[config.mk]
export PLATFORM = ihp-sg13g2
export DESIGN_NAME = stack_ctrl
export DESIGN_NICKNAME = d
export VERILOG_FILES = /design/src/rtl/stack_pkg.sv /design/src/rtl/stack_ctrl.sv
export SDC_FILE = /design/constraint.sdc
export NUM_CORES = 1
export LEC_CHECK = 0
export BUFFER_PORTS_ARGS = -buffer_cell sg13g2_buf_2
export CAP_MARGIN = 40
export CORE_ASPECT_RATIO = 1.25
export CORE_UTILIZATION = 52
export DETAILED_ROUTE_END_ITERATION = 10
export GPL_TIMING_DRIVEN = 0
export HOLD_SLACK_MARGIN = 0.1
export PLACE_DENSITY = 0.8
export SLEW_MARGIN = 20
export SYNTH_ARGS = -nofsm -noshare
export SYNTH_HDL_FRONTEND = slang
export SYNTH_SLANG_ARGS = --single-unit
[constraint.sdc]
create_clock -name clk -period 1.7 [get_ports clk]
set_clock_uncertainty 0.2 [all_clocks]
set_input_delay 0.255 -clock clk [delete_from_list [all_inputs] [get_ports clk]]
set_output_delay 0.255 -clock clk [all_outputs]
set_load 0.02 [all_outputs]
[src/rtl/stack_pkg.sv]
// -----------------------------------------------------------------------------
// stack_pkg
// Definitions shared by the byte-stack sequencer and its neighbours:
//   STACK_CAP : default stack capacity in bytes
//   op_e      : word operation select (push / pop)
//   state_e   : sequencer FSM states
// -----------------------------------------------------------------------------
package stack_pkg;

    localparam int STACK_CAP = 256;

    typedef enum logic {
        OP_PUSH = 1'b0,
        OP_POP  = 1'b1
    } op_e;

    typedef enum logic [2:0] {
        ST_IDLE     = 3'd0,
        ST_PUSH_HI  = 3'd1,
        ST_PUSH_LO  = 3'd2,
        ST_POP_LO   = 3'd3,
        ST_POP_HI   = 3'd4,
        ST_POP_WAIT = 3'd5,
        ST_ACK      = 3'd6
    } state_e;

endpackage

[src/rtl/stack_ctrl.sv]
// -----------------------------------------------------------------------------
// stack_ctrl
// Arbitrates 16-bit word push/pop requests from the execution unit (E) and the
// interrupt unit (I) and sequences each word as two byte operations on an
// external 8-bit stack. Tracks stack depth and rejects operations that would
// overflow or underflow; a rejected operation produces no stack activity.
//
// Ports:
//   clk, rst                      clock, asynchronous active-high reset
//   e_req/e_pop/e_wdata/e_ack     execution-unit request handshake
//   i_req/i_pop/i_wdata/i_ack     interrupt-unit request handshake (priority)
//   rdata                         last popped word, held until the next pop
//   err                           qualifies an ack: operation was rejected
//   busy                          FSM is not in IDLE
//   depth                         bytes currently on the stack (0..CAP)
//   stk_push/stk_pop/stk_in       strobes and data towards the byte stack
//   stk_out                       byte stack output (updates on the pop edge)
// -----------------------------------------------------------------------------
module stack_ctrl
    import stack_pkg::*;
#(
    parameter int CAP = STACK_CAP
) (
    input  logic        clk,
    input  logic        rst,
    input  logic        e_req,
    input  logic        e_pop,
    input  logic [15:0] e_wdata,
    output logic        e_ack,
    input  logic        i_req,
    input  logic        i_pop,
    input  logic [15:0] i_wdata,
    output logic        i_ack,
    output logic [15:0] rdata,
    output logic        err,
    output logic        busy,
    output logic [8:0]  depth,
    output logic        stk_push,
    output logic        stk_pop,
    output logic [7:0]  stk_in,
    input  logic [7:0]  stk_out
);

    localparam logic [8:0] PUSH_MAX = 9'(CAP - 2);
    localparam logic [8:0] POP_MIN  = 9'd2;

    state_e      state_q, state_d;
    logic        gnt_i_q, gnt_i_d;     // 1: interrupt unit owns the current op
    op_e         op_q,    op_d;
    logic [15:0] wdata_q, wdata_d;
    logic        err_q,   err_d;
    logic [15:0] rdata_q, rdata_d;
    logic [8:0]  depth_q, depth_d;

    // Fixed-priority pick: I wins whenever both request in the same cycle.
    op_e         req_op;
    logic [15:0] req_wdata;
    logic        req_legal;

    assign req_op    = i_req ? op_e'(i_pop) : op_e'(e_pop);
    assign req_wdata = i_req ? i_wdata : e_wdata;
    assign req_legal = (req_op == OP_PUSH) ? (depth_q <= PUSH_MAX)
                                           : (depth_q >= POP_MIN);

    always_comb begin
        // NOTE: every signal gets a default first, so no path through the
        // case statement can leave one unassigned and infer a latch.
        state_d = state_q;
        gnt_i_d = gnt_i_q;
        op_d    = op_q;
        wdata_d = wdata_q;
        err_d   = err_q;
        rdata_d = rdata_q;
        depth_d = depth_q;

        case (state_q)
            ST_IDLE: begin
                if (i_req || e_req) begin
                    gnt_i_d = i_req;
                    op_d    = req_op;
                    wdata_d = req_wdata;
                    err_d   = !req_legal;
                    if (!req_legal)
                        state_d = ST_ACK;
                    else if (req_op == OP_PUSH)
                        state_d = ST_PUSH_HI;
                    else
                        state_d = ST_POP_LO;
                end
            end
            ST_PUSH_HI: state_d = ST_PUSH_LO;
            ST_PUSH_LO: state_d = ST_ACK;
            ST_POP_LO:  state_d = ST_POP_HI;
            ST_POP_HI: begin
                // stk_out now shows the low byte popped at the previous edge.
                rdata_d[7:0] = stk_out;
                state_d      = ST_POP_WAIT;
            end
            ST_POP_WAIT: begin
                rdata_d[15:8] = stk_out;
                state_d       = ST_ACK;
            end
            ST_ACK:  state_d = ST_IDLE;
            default: state_d = ST_IDLE;
        endcase

        // The legality check in IDLE guarantees this never wraps.
        if (stk_push)
            depth_d = depth_q + 9'd1;
        else if (stk_pop)
            depth_d = depth_q - 9'd1;
    end

    // NOTE: state registers use non-blocking assignments so every flop samples
    // the pre-edge values regardless of block evaluation order.
    always_ff @(posedge clk or posedge rst) begin
        if (rst) begin
            state_q <= ST_IDLE;
            gnt_i_q <= 1'b0;
            op_q    <= OP_PUSH;
            wdata_q <= '0;
            err_q   <= 1'b0;
            rdata_q <= '0;
            depth_q <= '0;
        end else begin
            state_q <= state_d;
            gnt_i_q <= gnt_i_d;
            op_q    <= op_d;
            wdata_q <= wdata_d;
            err_q   <= err_d;
            rdata_q <= rdata_d;
            depth_q <= depth_d;
        end
    end

    // Outputs decode from registered state only; no input reaches an output
    // combinationally.
    assign busy     = (state_q != ST_IDLE);
    assign stk_push = (state_q == ST_PUSH_HI) || (state_q == ST_PUSH_LO);
    assign stk_pop  = (state_q == ST_POP_LO)  || (state_q == ST_POP_HI);
    assign stk_in   = (state_q == ST_PUSH_HI) ? wdata_q[15:8] :
                      (state_q == ST_PUSH_LO) ? wdata_q[7:0]  : 8'h00;
    assign e_ack    = (state_q == ST_ACK) && !gnt_i_q;
    assign i_ack    = (state_q == ST_ACK) &&  gnt_i_q;
    assign err      = (state_q == ST_ACK) &&  err_q;
    assign rdata    = rdata_q;
    assign depth    = depth_q;

endmodule

==> reports/summary.json, run 1 <==
{
  "run_status": {
    "outcome": "finished clean"
  },
  "grt": {
    "first_pass_grt_wire_length_um": 18500,
    "grt_start_max_net_pins": 9,
    "groute.usage.overall": 0.103,
    "grt_pass1_vias": 2635,
    "grt_antenna_before_repair": 0,
    "grt-ovfl-total": 0
  },
  "power": {
    "report.power.total_w": 0.00506,
    "power.ir.vdd_worst_mv": 4.86,
    "clock_power_share": 0.087,
    "static_leakage_nw": 163,
    "relative_contribution_of_sequential_cells_to_total_power": 0.477,
    "cellPowerDensity_mw_per_mm2": 801,
    "power.combinational.fraction": 0.436,
    "p_switching_w": 0.00160,
    "swShare": 0.315,
    "total_internal_power_w": 0.00347
  },
  "routing": {
    "metal3_wirelength_um": 4370,
    "route.metal4.wl_um": 1270,
    "dr.pass1.iters": 4,
    "ant_nets": 0,
    "via_count": 2555,
    "detail_route.wl_per_cell_um": 27.7,
    "totalWireLength_um": 11700,
    "post_route_drc_violation_count": 0,
    "detailedRoute.firstIterationViolations": 329,
    "routedLengthmetal2_um": 6020,
    "via_per_inst": 6.07
  },
  "timing": {
    "fmax_ghz": 0.615,
    "fin_crit_sh": 0.956,
    "hold_violations": 0,
    "fin_setup_tns_ns": 0,
    "slew_headroom": 0.861,
    "drv_fanout": 0,
    "period_needed_ns": 1.63,
    "slew_viol_final": 0,
    "slew_worst_pin_ns": 0.347,
    "finalSetupViolCount": 0
  },
  "critical_path": {
    "start_kind": "flop",
    "timing.setup.critical_path_class": "reg -> out",
    "timing.critical_path.required_ns": 1.24,
    "worst_setup_path_end_kind": "output pin",
    "arrival_ns": 1.17,
    "critical_path_peak_fanout": 8,
    "rr_worst_depth": 7
  },
  "synthesis": {
    "synthDominantAreaCellType": "sg13g2_dfrbpq_1",
    "synth-main-ff-cell": "sg13g2_dfrbpq_1",
    "synthDistinctLibCells": 28,
    "synth-seq-area-share": 0.514,
    "syn_avg_cell_area_um2": 17.3,
    "yosys.area.top_type_share": 0.514,
    "mappedNetlistArea_mm2": 0.00438,
    "total_of_warnings_raised_by_yosys": 1,
    "synth_top_cells_by_count": "46 x sg13g2_dfrbpq_1, 26 x sg13g2_nand2_1, 24 x sg13g2_a21oi_1",
    "synth-seq-cells": 46,
    "synthesis.nets": 300,
    "synth_area_leaders": "sg13g2_dfrbpq_1 51%, sg13g2_mux2_1 8.7%, sg13g2_a21oi_1 5.0%",
    "synth.most_common_cell": "sg13g2_dfrbpq_1",
    "cell_count_after_synthesis": 254
  },
  "flow_run": {
    "drv.max_cap_violation_count": 0
  },
  "placed_design": {
    "io_buffer_count": 83,
    "place_hpwl_um": 7830,
    "placedInstanceArea_mm2": 0.00531,
    "finalWeightedCongestion": 0.534
  },
  "die": {
    "row_count": 26,
    "taps": 0,
    "die-area_mm2": 0.0161,
    "core-area_mm2": 0.00802,
    "fp.dieW_um": 117,
    "boundaryPins": 85,
    "initial_utilization": 0.547,
    "die_h_um": 138
  },
  "cts": {
    "cts_tree": "done",
    "cts_num_sinks": 46,
    "worstSkewPairLatency_ns": 0.23,
    "cts_htree_levels": 3,
    "clk_pin_slew_worst_paths_ns": 0.04,
    "clockBufferDepth": 2,
    "numCtsBuffers": 9,
    "clock-root-buffer": "sg13g2_buf_4"
  },
  "finish": {
    "num_antenna_cells": 0,
    "area_of_all_placed_cells_without_fillers_mm2": 0.00632,
    "syn_to_final_growth_pct": 44.2,
    "post-route-util": 0.788,
    "layout.filler_cells": 328,
    "design.final.nets": 467,
    "fraction_of_final_layout_cells_with_drive_strength_greater_than_1": 0.273
  },
  "worst_hold_path": {
    "timing.hold.worst.class": "reg -> reg",
    "worstHoldPathCells": 2
  }
}
path summary, 6_finish.rpt:
kind | slack [ns] | start | end
hold / removal | 0.11 | wdata_q[12]$_DFFE_PP0P_ | wdata_q[12]$_DFFE_PP0P_
setup reg to reg | 0.17 | depth[0]$_DFFE_PP0P_ | depth[7]$_DFFE_PP0P_
max in group asynchronous | 0.41 | rst | rdata[15]$_DFFE_PP0P_
setup / recovery | 0.07 | state_q[1]$_DFFE_PP0P_ | stk_in[6]
min in group asynchronous | 0.27 | rst | depth[6]$_DFFE_PP0P_
hold reg to reg | 0.11 | wdata_q[12]$_DFFE_PP0P_ | wdata_q[12]$_DFFE_PP0P_
cell families after synthesis:
logic type	Yosys count	share of synthesized area
compound gates	61	0.134
simple gates	95	0.188
mux	21	0.0869
xor+xnor	9	0.0298
buf+inv	22	0.0472
flops	46	0.514
per-stage QoR:
step | setup WS (ns) | cells | hold WS [ns]
2_1_floorplan | 0.234 | 254 | 0.0613
3_3_place_gp | -0.128 | 337 | 0.0721
3_5_place_dp | 0.0951 | 361 | 0.0776
4_1_cts | 0.0138 | 419 | 0.105
5_1_grt | -0.00768 | 421 | 0.106
6_report | 0.0744 | 421 | 0.109
cell usage in the layout, fill, tap and decap left out, types with 15 or more instances in the layout:
master / n
sg13g2_nand2_1: 26
sg13g2_buf_2: 87
sg13g2_a21oi_1: 24
sg13g2_o21ai_1: 23
sg13g2_dfrbpq_1: 44
sg13g2_nor2_1: 16
sg13g2_dlygate4sd3_1: 47
sg13g2_buf_1: 28
sg13g2_buf_4: 15
sg13g2_mux2_1: 21
sg13g2_nor2b_1: 19
per-layer routing:
metal   GRT usage  part of all wire
Metal3      0.130              0.37
Metal5          0            0.0014
Metal4     0.0180              0.11
Metal2      0.289              0.52
area by class of cell:
type / instances / area [µm²] / share of cell area
Multi-Input combinational cell: 186 / 1940 / 0.307
Inverter: 6 / 38.1 / 0.00603
Clock inverter: 2 / 10.9 / 0.00172
Sequential cell: 46 / 2260 / 0.357
Clock buffer: 9 / 131 / 0.0207
Buffer: 16 / 172 / 0.0273
Timing Repair Buffer: 156 / 1770 / 0.280
power groups by stage:
stage	sequential [W]	combinational, W	clock (W)
floorplan	0.00258	0.00106	0
detailed placement	0.00243	0.00191	0
global route	0.00246	0.00241	0.000492
finish	0.00241	0.00221	0.000442
global placement	0.00246	0.00175	0
CTS	0.00240	0.00211	0.000444
flip-flops by register name (all words and copies together), names as in the netlist:
name     flops
depth        9
wdata_q     16
gnt_i_q      1
state_q      3
rdata       16
err_q        1
timing repair:
item	in CTS	in global routing
hold buffers	47	0
endpoints found under the hold margin	34	0
setup endpoints to repair	9	25
setup buffers	0	2
pin swaps	0	3
resized for setup	5	15
critical path, cell delays in order (launching register included):
cell and delay [ns]:
sg13g2_dfrbpq_2 0.19, sg13g2_buf_8 0.07, sg13g2_buf_4 0.10, sg13g2_nor2b_2 0.11
sg13g2_buf_2 0.09, sg13g2_buf_8 0.08, sg13g2_a22oi_1 0.09, sg13g2_nor2_2 0.11
sg13g2_buf_8 0.09
No activity file was read; power rests on OpenSTA's default activity.
==> inputs of run 2 (changes only) <==
--- a/config.mk
+++ b/config.mk
@@ -9,10 +9,12 @@
 export CAP_MARGIN = 40
 export CORE_ASPECT_RATIO = 1.25
 export CORE_UTILIZATION = 52
+export CTS_CLUSTER_SIZE = 7
 export DETAILED_ROUTE_END_ITERATION = 10
 export GPL_TIMING_DRIVEN = 0
 export HOLD_SLACK_MARGIN = 0.1
 export PLACE_DENSITY = 0.8
+export SETUP_SLACK_MARGIN = 0.2
 export SLEW_MARGIN = 20
 export SYNTH_ARGS = -nofsm -noshare
 export SYNTH_HDL_FRONTEND = slang
==> run 2 against run 1 <==
Effect of this change:
- sequential cell count unchanged
- non-clock buffer count grew 17
- routed wire length grew 10%
- worst hold slack got worse by 0.0012 ns
- via count grew 8.3%
- design area increased by 5.3%
- sequential power hardly changed
==> reports/summary.json, run 2 (same netlist as run 1, synthesis figures left out) <==
{
  "routing": {
    "dr.pass1.iters": 4,
    "post_route_drc_violation_count": 0,
    "totalWireLength_um": 12900,
    "detailedRoute.firstIterationViolations": 264,
    "detail_route.wl_per_cell_um": 29.4,
    "via_count": 2768,
    "ant_nets": 0,
    "via_per_inst": 6.32
  },
  "finish": {
    "multi_input_gate_area_in_the_final_layout_mm2": 0.00195,
    "post-route-util": 0.829,
    "design.final.nets": 484,
    "syn_to_final_growth_pct": 51.7,
    "area_of_all_placed_cells_without_fillers_mm2": 0.00665,
    "fraction_of_final_layout_cells_with_drive_strength_greater_than_1": 0.292,
    "layout.filler_cells": 290,
    "num_antenna_cells": 0,
    "commonest_non_fill_non_tap_cells_in_the_layout": "90 x sg13g2_buf_2, 47 x sg13g2_dlygate4sd3_1, 44 x sg13g2_dfrbpq_1",
    "final_common_cell": "sg13g2_buf_2",
    "regArea_mm2": 0.00226
  },
  "cts": {
    "cts_num_sinks": 46,
    "worstSkewPairLatency_ns": 0.23,
    "clock-root-buffer": "sg13g2_buf_4",
    "cts_htree_levels": 3,
    "cts_tree": "done",
    "clockBufferDepth": 2,
    "clk_pin_slew_worst_paths_ns": 0.05,
    "numCtsBuffers": 9
  },
  "critical_path": {
    "timing.critical_path.required_ns": 1.24,
    "arrival_ns": 1.14,
    "critical_path_peak_fanout": 8,
    "worst_setup_path_end_kind": "output pin",
    "rr_worst_depth": 10,
    "timing.setup.critical_path_class": "reg -> out",
    "start_kind": "flop"
  },
  "power": {
    "power.ir.vdd_worst_mv": 9.89,
    "cellPowerDensity_mw_per_mm2": 816,
    "total_internal_power_w": 0.00370,
    "clock_power_share": 0.082,
    "swShare": 0.319,
    "power.combinational.fraction": 0.472,
    "relative_contribution_of_sequential_cells_to_total_power": 0.446,
    "static_leakage_nw": 152,
    "p_switching_w": 0.00173
  },
  "die": {
    "row_count": 26,
    "core-area_mm2": 0.00802,
    "boundaryPins": 85,
    "taps": 0,
    "die-area_mm2": 0.0161,
    "initial_utilization": 0.547,
    "die_h_um": 138,
    "fp.dieW_um": 117
  },
  "timing": {
    "slew_headroom": 0.862,
    "drv_fanout": 0,
    "fin_setup_tns_ns": 0,
    "fmax_ghz": 0.625,
    "finalSetupViolCount": 0,
    "hold_violations": 0,
    "slew_viol_final": 0,
    "slew_worst_pin_ns": 0.346,
    "period_needed_ns": 1.60,
    "rsz_0062_raised_after_global_routing": "yes",
    "fin_crit_sh": 0.941
  },
  "placed_design": {
    "io_buffer_count": 83,
    "finalWeightedCongestion": 0.534,
    "place_hpwl_um": 7830,
    "placedInstanceArea_mm2": 0.00531
  },
  "grt": {
    "first_pass_grt_wire_length_um": 18400,
    "grt_start_max_net_pins": 9,
    "groute.usage.overall": 0.103,
    "grt_antenna_before_repair": 0,
    "grt-ovfl-total": 0,
    "grt_pass1_vias": 2611
  },
  "worst_hold_path": {
    "worstHoldPathCells": 2,
    "timing.hold.worst.class": "reg -> reg"
  },
  "flow_run": {
    "drv.max_cap_violation_count": 0
  },
  "run_status": {
    "outcome": "finished clean"
  }
}
run 2: through the flow:
stage,std cells,power [W],setup slack [ns],hold slack (ns)
after global routing,438,0.00570,0.0402,0.112
after CTS,425,0.00514,0.167,0.105
after detailed placement,361,0.00434,0.0951,0.0776
after global placement,337,0.00421,-0.128,0.0721
after floorplan,254,0.00365,0.234,0.0613
final,438,0.00543,0.100,0.108
run 2: worst paths after layout:
check	endpoint	slack, ns	from
min	wdata_q[2]$_DFFE_PP0P_	0.11	wdata_q[2]$_DFFE_PP0P_
max in group asynchronous	rdata[15]$_DFFE_PP0P_	0.41	rst
max	stk_in[5]	0.10	state_q[1]$_DFFE_PP0P_
min reg2reg	wdata_q[2]$_DFFE_PP0P_	0.11	wdata_q[2]$_DFFE_PP0P_
min in group asynchronous	depth[6]$_DFFE_PP0P_	0.26	rst
max reg2reg	wdata_q[7]$_DFFE_PP0P_	0.14	state_q[1]$_DFFE_PP0P_
run 2: timing repair:
item                                   4_1_cts  5_1_grt
hold buffers                                47        0
endpoints found under the hold margin       34        0
gates resized for setup                     25       21
setup endpoints to repair                   40       31
setup buffers                                6       13
pin swaps                                    8       17
run 2: cell type report:
cell class,instances,share of cell area
Clock buffer,9,0.0196
Clock inverter,2,0.00164
Sequential cell,46,0.339
Multi-Input combinational cell,186,0.293
Inverter,6,0.00709
Timing Repair Buffer,173,0.307
Buffer,16,0.0322
run 2: power groups by stage:
stage / sequential, W / clock [W] / combinational (W)
2_1_floorplan: 0.00258 / 0 / 0.00106
3_3_place_gp: 0.00246 / 0 / 0.00175
3_5_place_dp: 0.00243 / 0 / 0.00191
4_1_cts: 0.00241 / 0.000444 / 0.00229
5_1_grt: 0.00246 / 0.000495 / 0.00274
6_report: 0.00242 / 0.000446 / 0.00256
run 2: critical path, stage by stage (launching register included):
cell	delay, ns
sg13g2_dfrbpq_2	0.19
sg13g2_buf_8	0.07
sg13g2_buf_16	0.06
sg13g2_nor2b_2	0.11
sg13g2_buf_2	0.10
sg13g2_buf_8	0.08
sg13g2_a22oi_1	0.07
sg13g2_nor2_1	0.10
sg13g2_buf_2	0.13
run 2: layer usage:
metal	wire (µm)	vias up	global-route usage
Metal5	10	-	0
Metal4	1500	2	0.0113
Metal2	6520	1273	0.294
Metal1	-	1285	-
Metal3	4840	208	0.131
==> inputs of run 3 (changes only) <==
--- a/config.mk
+++ b/config.mk
@@ -8,12 +8,12 @@
 export BUFFER_PORTS_ARGS = -buffer_cell sg13g2_buf_2
 export CAP_MARGIN = 40
 export CORE_ASPECT_RATIO = 1.25
-export CORE_UTILIZATION = 52
+export CORE_UTILIZATION = 47
 export CTS_CLUSTER_SIZE = 7
 export DETAILED_ROUTE_END_ITERATION = 10
 export GPL_TIMING_DRIVEN = 0
 export HOLD_SLACK_MARGIN = 0.1
-export PLACE_DENSITY = 0.8
+export PLACE_DENSITY = 0.76
 export SETUP_SLACK_MARGIN = 0.2
 export SLEW_MARGIN = 20
 export SYNTH_ARGS = -nofsm -noshare
==> constraint.sdc (replaced) <==
create_clock -name clk -period 1.3 [get_ports clk]
set_clock_uncertainty 0.2 [all_clocks]
set_input_delay 0.195 -clock clk [delete_from_list [all_inputs] [get_ports clk]]
set_output_delay 0.195 -clock clk [all_outputs]
set_load 0.02 [all_outputs]
==> run 3 against run 2 <==
Effect of this change:
- the run now ends with negative setup slack unresolved
- non-clock buffer count up 35
- utilization up 1.7 points
- routed wire length up 13%
- count of clock-buffer cells in the layout up 5
- setup slack worse by 0.31 ns
- sequential cell count unchanged
- combinational power up 79%
- total power up 56%
- cell count up 9.1%
- critical path type is now reg -> reg
==> reports/summary.json, run 3 (same netlist as run 1, synthesis figures left out) <==
{
  "critical_path": {
    "r2r-end": "depth[6]$_DFFE_PP0P_",
    "worst_setup_path_end_kind": "flop",
    "timing.setup.critical_path_class": "reg -> reg",
    "critical_path_peak_fanout": 5,
    "startpoint": "state_q[1]$_DFFE_PP0P_",
    "rr_worst_depth": 9,
    "start_kind": "flop",
    "arrival_ns": 1.43,
    "timing.rr.start": "state_q[1]$_DFFE_PP0P_",
    "timing.reg2reg.setup_slack_ns": -0.21,
    "timing.critical_path.required_ns": 1.22
  },
  "worst_hold_path": {
    "min-delay-start": "err_q$_DFFE_PP0P_",
    "worstHoldPathCells": 2,
    "holdPathEnd": "err_q$_DFFE_PP0P_",
    "timing.hold.worst.class": "reg -> reg"
  },
  "die": {
    "die_h_um": 143,
    "fp.dieW_um": 121,
    "initial_utilization": 0.482,
    "boundaryPins": 85,
    "row_count": 28,
    "die-area_mm2": 0.0174,
    "core-area_mm2": 0.00909,
    "taps": 0
  },
  "timing": {
    "fin_crit_sh": 1.16,
    "finalSetupViolCount": 47,
    "slew_worst_pin_ns": 0.285,
    "fmax_ghz": 0.662,
    "hold_violations": 0,
    "rsz_0062_raised_after_global_routing": "yes",
    "slew_viol_final": 0,
    "slew_headroom": 0.886,
    "period_needed_ns": 1.51,
    "hold_slack_ns": 0.0983,
    "drv_fanout": 0,
    "postLayoutSetupSlackWorst_ns": -0.211
  },
  "cts": {
    "worstSkewPairLatency_ns": 0.24,
    "clockBufferDepth": 2,
    "cts_tree": "done",
    "numCtsBuffers": 9,
    "clk_pin_slew_worst_paths_ns": 0.05,
    "cts_num_sinks": 46,
    "clock-root-buffer": "sg13g2_buf_4",
    "cts_htree_levels": 3
  },
  "placed_design": {
    "detailedPlace.worstSlack_ns": -0.304,
    "place_hpwl_um": 7790,
    "finalWeightedCongestion": 0.555,
    "io_buffer_count": 83
  },
  "power": {
    "clock_power_share": 0.078,
    "relative_contribution_of_sequential_cells_to_total_power": 0.380,
    "p_switching_w": 0.00264,
    "total_internal_power_w": 0.00583,
    "power.combinational.fraction": 0.542,
    "power.ir.vdd_worst_mv": 11.9,
    "cellPowerDensity_mw_per_mm2": 1100,
    "static_leakage_nw": 188,
    "swShare": 0.311
  },
  "finish": {
    "syn_to_final_growth_pct": 75.7,
    "design.final.nets": 519,
    "num_antenna_cells": 0,
    "commonest_non_fill_non_tap_cells_in_the_layout": "85 x sg13g2_buf_2, 51 x sg13g2_dlygate4sd3_1, 48 x sg13g2_buf_1",
    "final_common_cell": "sg13g2_buf_2",
    "fraction_of_final_layout_cells_with_drive_strength_greater_than_1": 0.402,
    "post-route-util": 0.847
  },
  "grt": {
    "grt_pass1_vias": 2726,
    "groute.usage.overall": 0.108,
    "first_pass_grt_wire_length_um": 20200,
    "grt_start_max_net_pins": 9,
    "grt-ovfl-total": 0,
    "grt_antenna_before_repair": 0
  },
  "flow_run": {
    "drv.max_cap_violation_count": 0
  },
  "routing": {
    "detailedRoute.firstIterationViolations": 349,
    "via_per_inst": 6.14,
    "ant_nets": 0,
    "dr.pass1.iters": 5,
    "totalWireLength_um": 14600,
    "via_count": 2935,
    "detail_route.wl_per_cell_um": 30.5,
    "post_route_drc_violation_count": 0
  },
  "run_status": {
    "outcome": "finished, violations left",
    "violations_in_the_final_reports": "negative setup slack"
  }
}
## run 3: how the worst max path moves through the flow
stage	endpoint	cells after the start	slack [ns]
floorplan	depth[7]$_DFFE_PP0P_	6	-0.002
CTS	depth[7]$_DFFE_PP0P_	8	-0.17
global placement	depth[7]$_DFFE_PP0P_	7	-0.05
finish	depth[6]$_DFFE_PP0P_	9	-0.21
detailed placement	wdata_q[15]$_DFFE_PP0P_	7	-0.30
global route	stk_in[1]	8	-0.28
## run 3: area by class of cell
cell class | count | area, µm²
inverter | 6 | 49.0
timing repair buffer | 208 | 2800
sequential | 46 | 2270
clock buffer | 14 | 167
multi-input combinational | 186 | 2090
buffer | 16 | 314
fill | 267 | 1390
clock inverter | 2 | 10.9
## run 3: per-layer routing
layer / wire length, µm / global-route usage / up-vias
Metal4: 2020 / 0.0152 / 6
Metal2: 7380 / 0.305 / 1329
Metal1: - / - / 1364
Metal5: 27 / 0 / -
Metal3: 5140 / 0.135 / 236
## run 3: repair_timing
action | 4_1_cts | 5_1_grt
pin swaps | 31 | 26
hold buffers | 51 | 0
endpoints found under the setup margin | 62 | 61
gates resized for setup | 80 | 36
endpoints found under the hold margin | 35 | 0
setup buffers | 28 | 22
## run 3: power groups by stage
stage / Combinational, W / Clock, W / Sequential [W]
floorplan: 0.00149 / 0 / 0.00341
global placement: 0.00240 / 0 / 0.00325
detailed placement: 0.00260 / 0 / 0.00320
CTS: 0.00390 / 0.000645 / 0.00319
global route: 0.00484 / 0.000723 / 0.00327
finish: 0.00459 / 0.000657 / 0.00322
## run 3: critical path: stages, from the launching register on
cell and delay [ns]:
sg13g2_dfrbpq_1 0.19, sg13g2_buf_8 0.08, sg13g2_buf_16 0.07, sg13g2_xnor2_1 0.10, sg13g2_buf_2 0.11, sg13g2_buf_1 0.08
sg13g2_nor4_2 0.19, sg13g2_and3_1 0.17, sg13g2_o21ai_1 0.09, sg13g2_xnor2_1 0.11
## run 3: per-stage QoR
stage / total power (W) / area, µm² / std cells / setup TNS (ns)
6_report: 0.00847 / 7700 / 478 / -5.54
5_1_grt: 0.00884 / 7700 / 478 / -8.89
4_1_cts: 0.00774 / 7270 / 456 / -2.81
3_5_place_dp: 0.00580 / 5400 / 361 / -9.08
3_3_place_gp: 0.00565 / 5230 / 337 / -0.535
2_1_floorplan: 0.00490 / 4470 / 254 / -0.00193
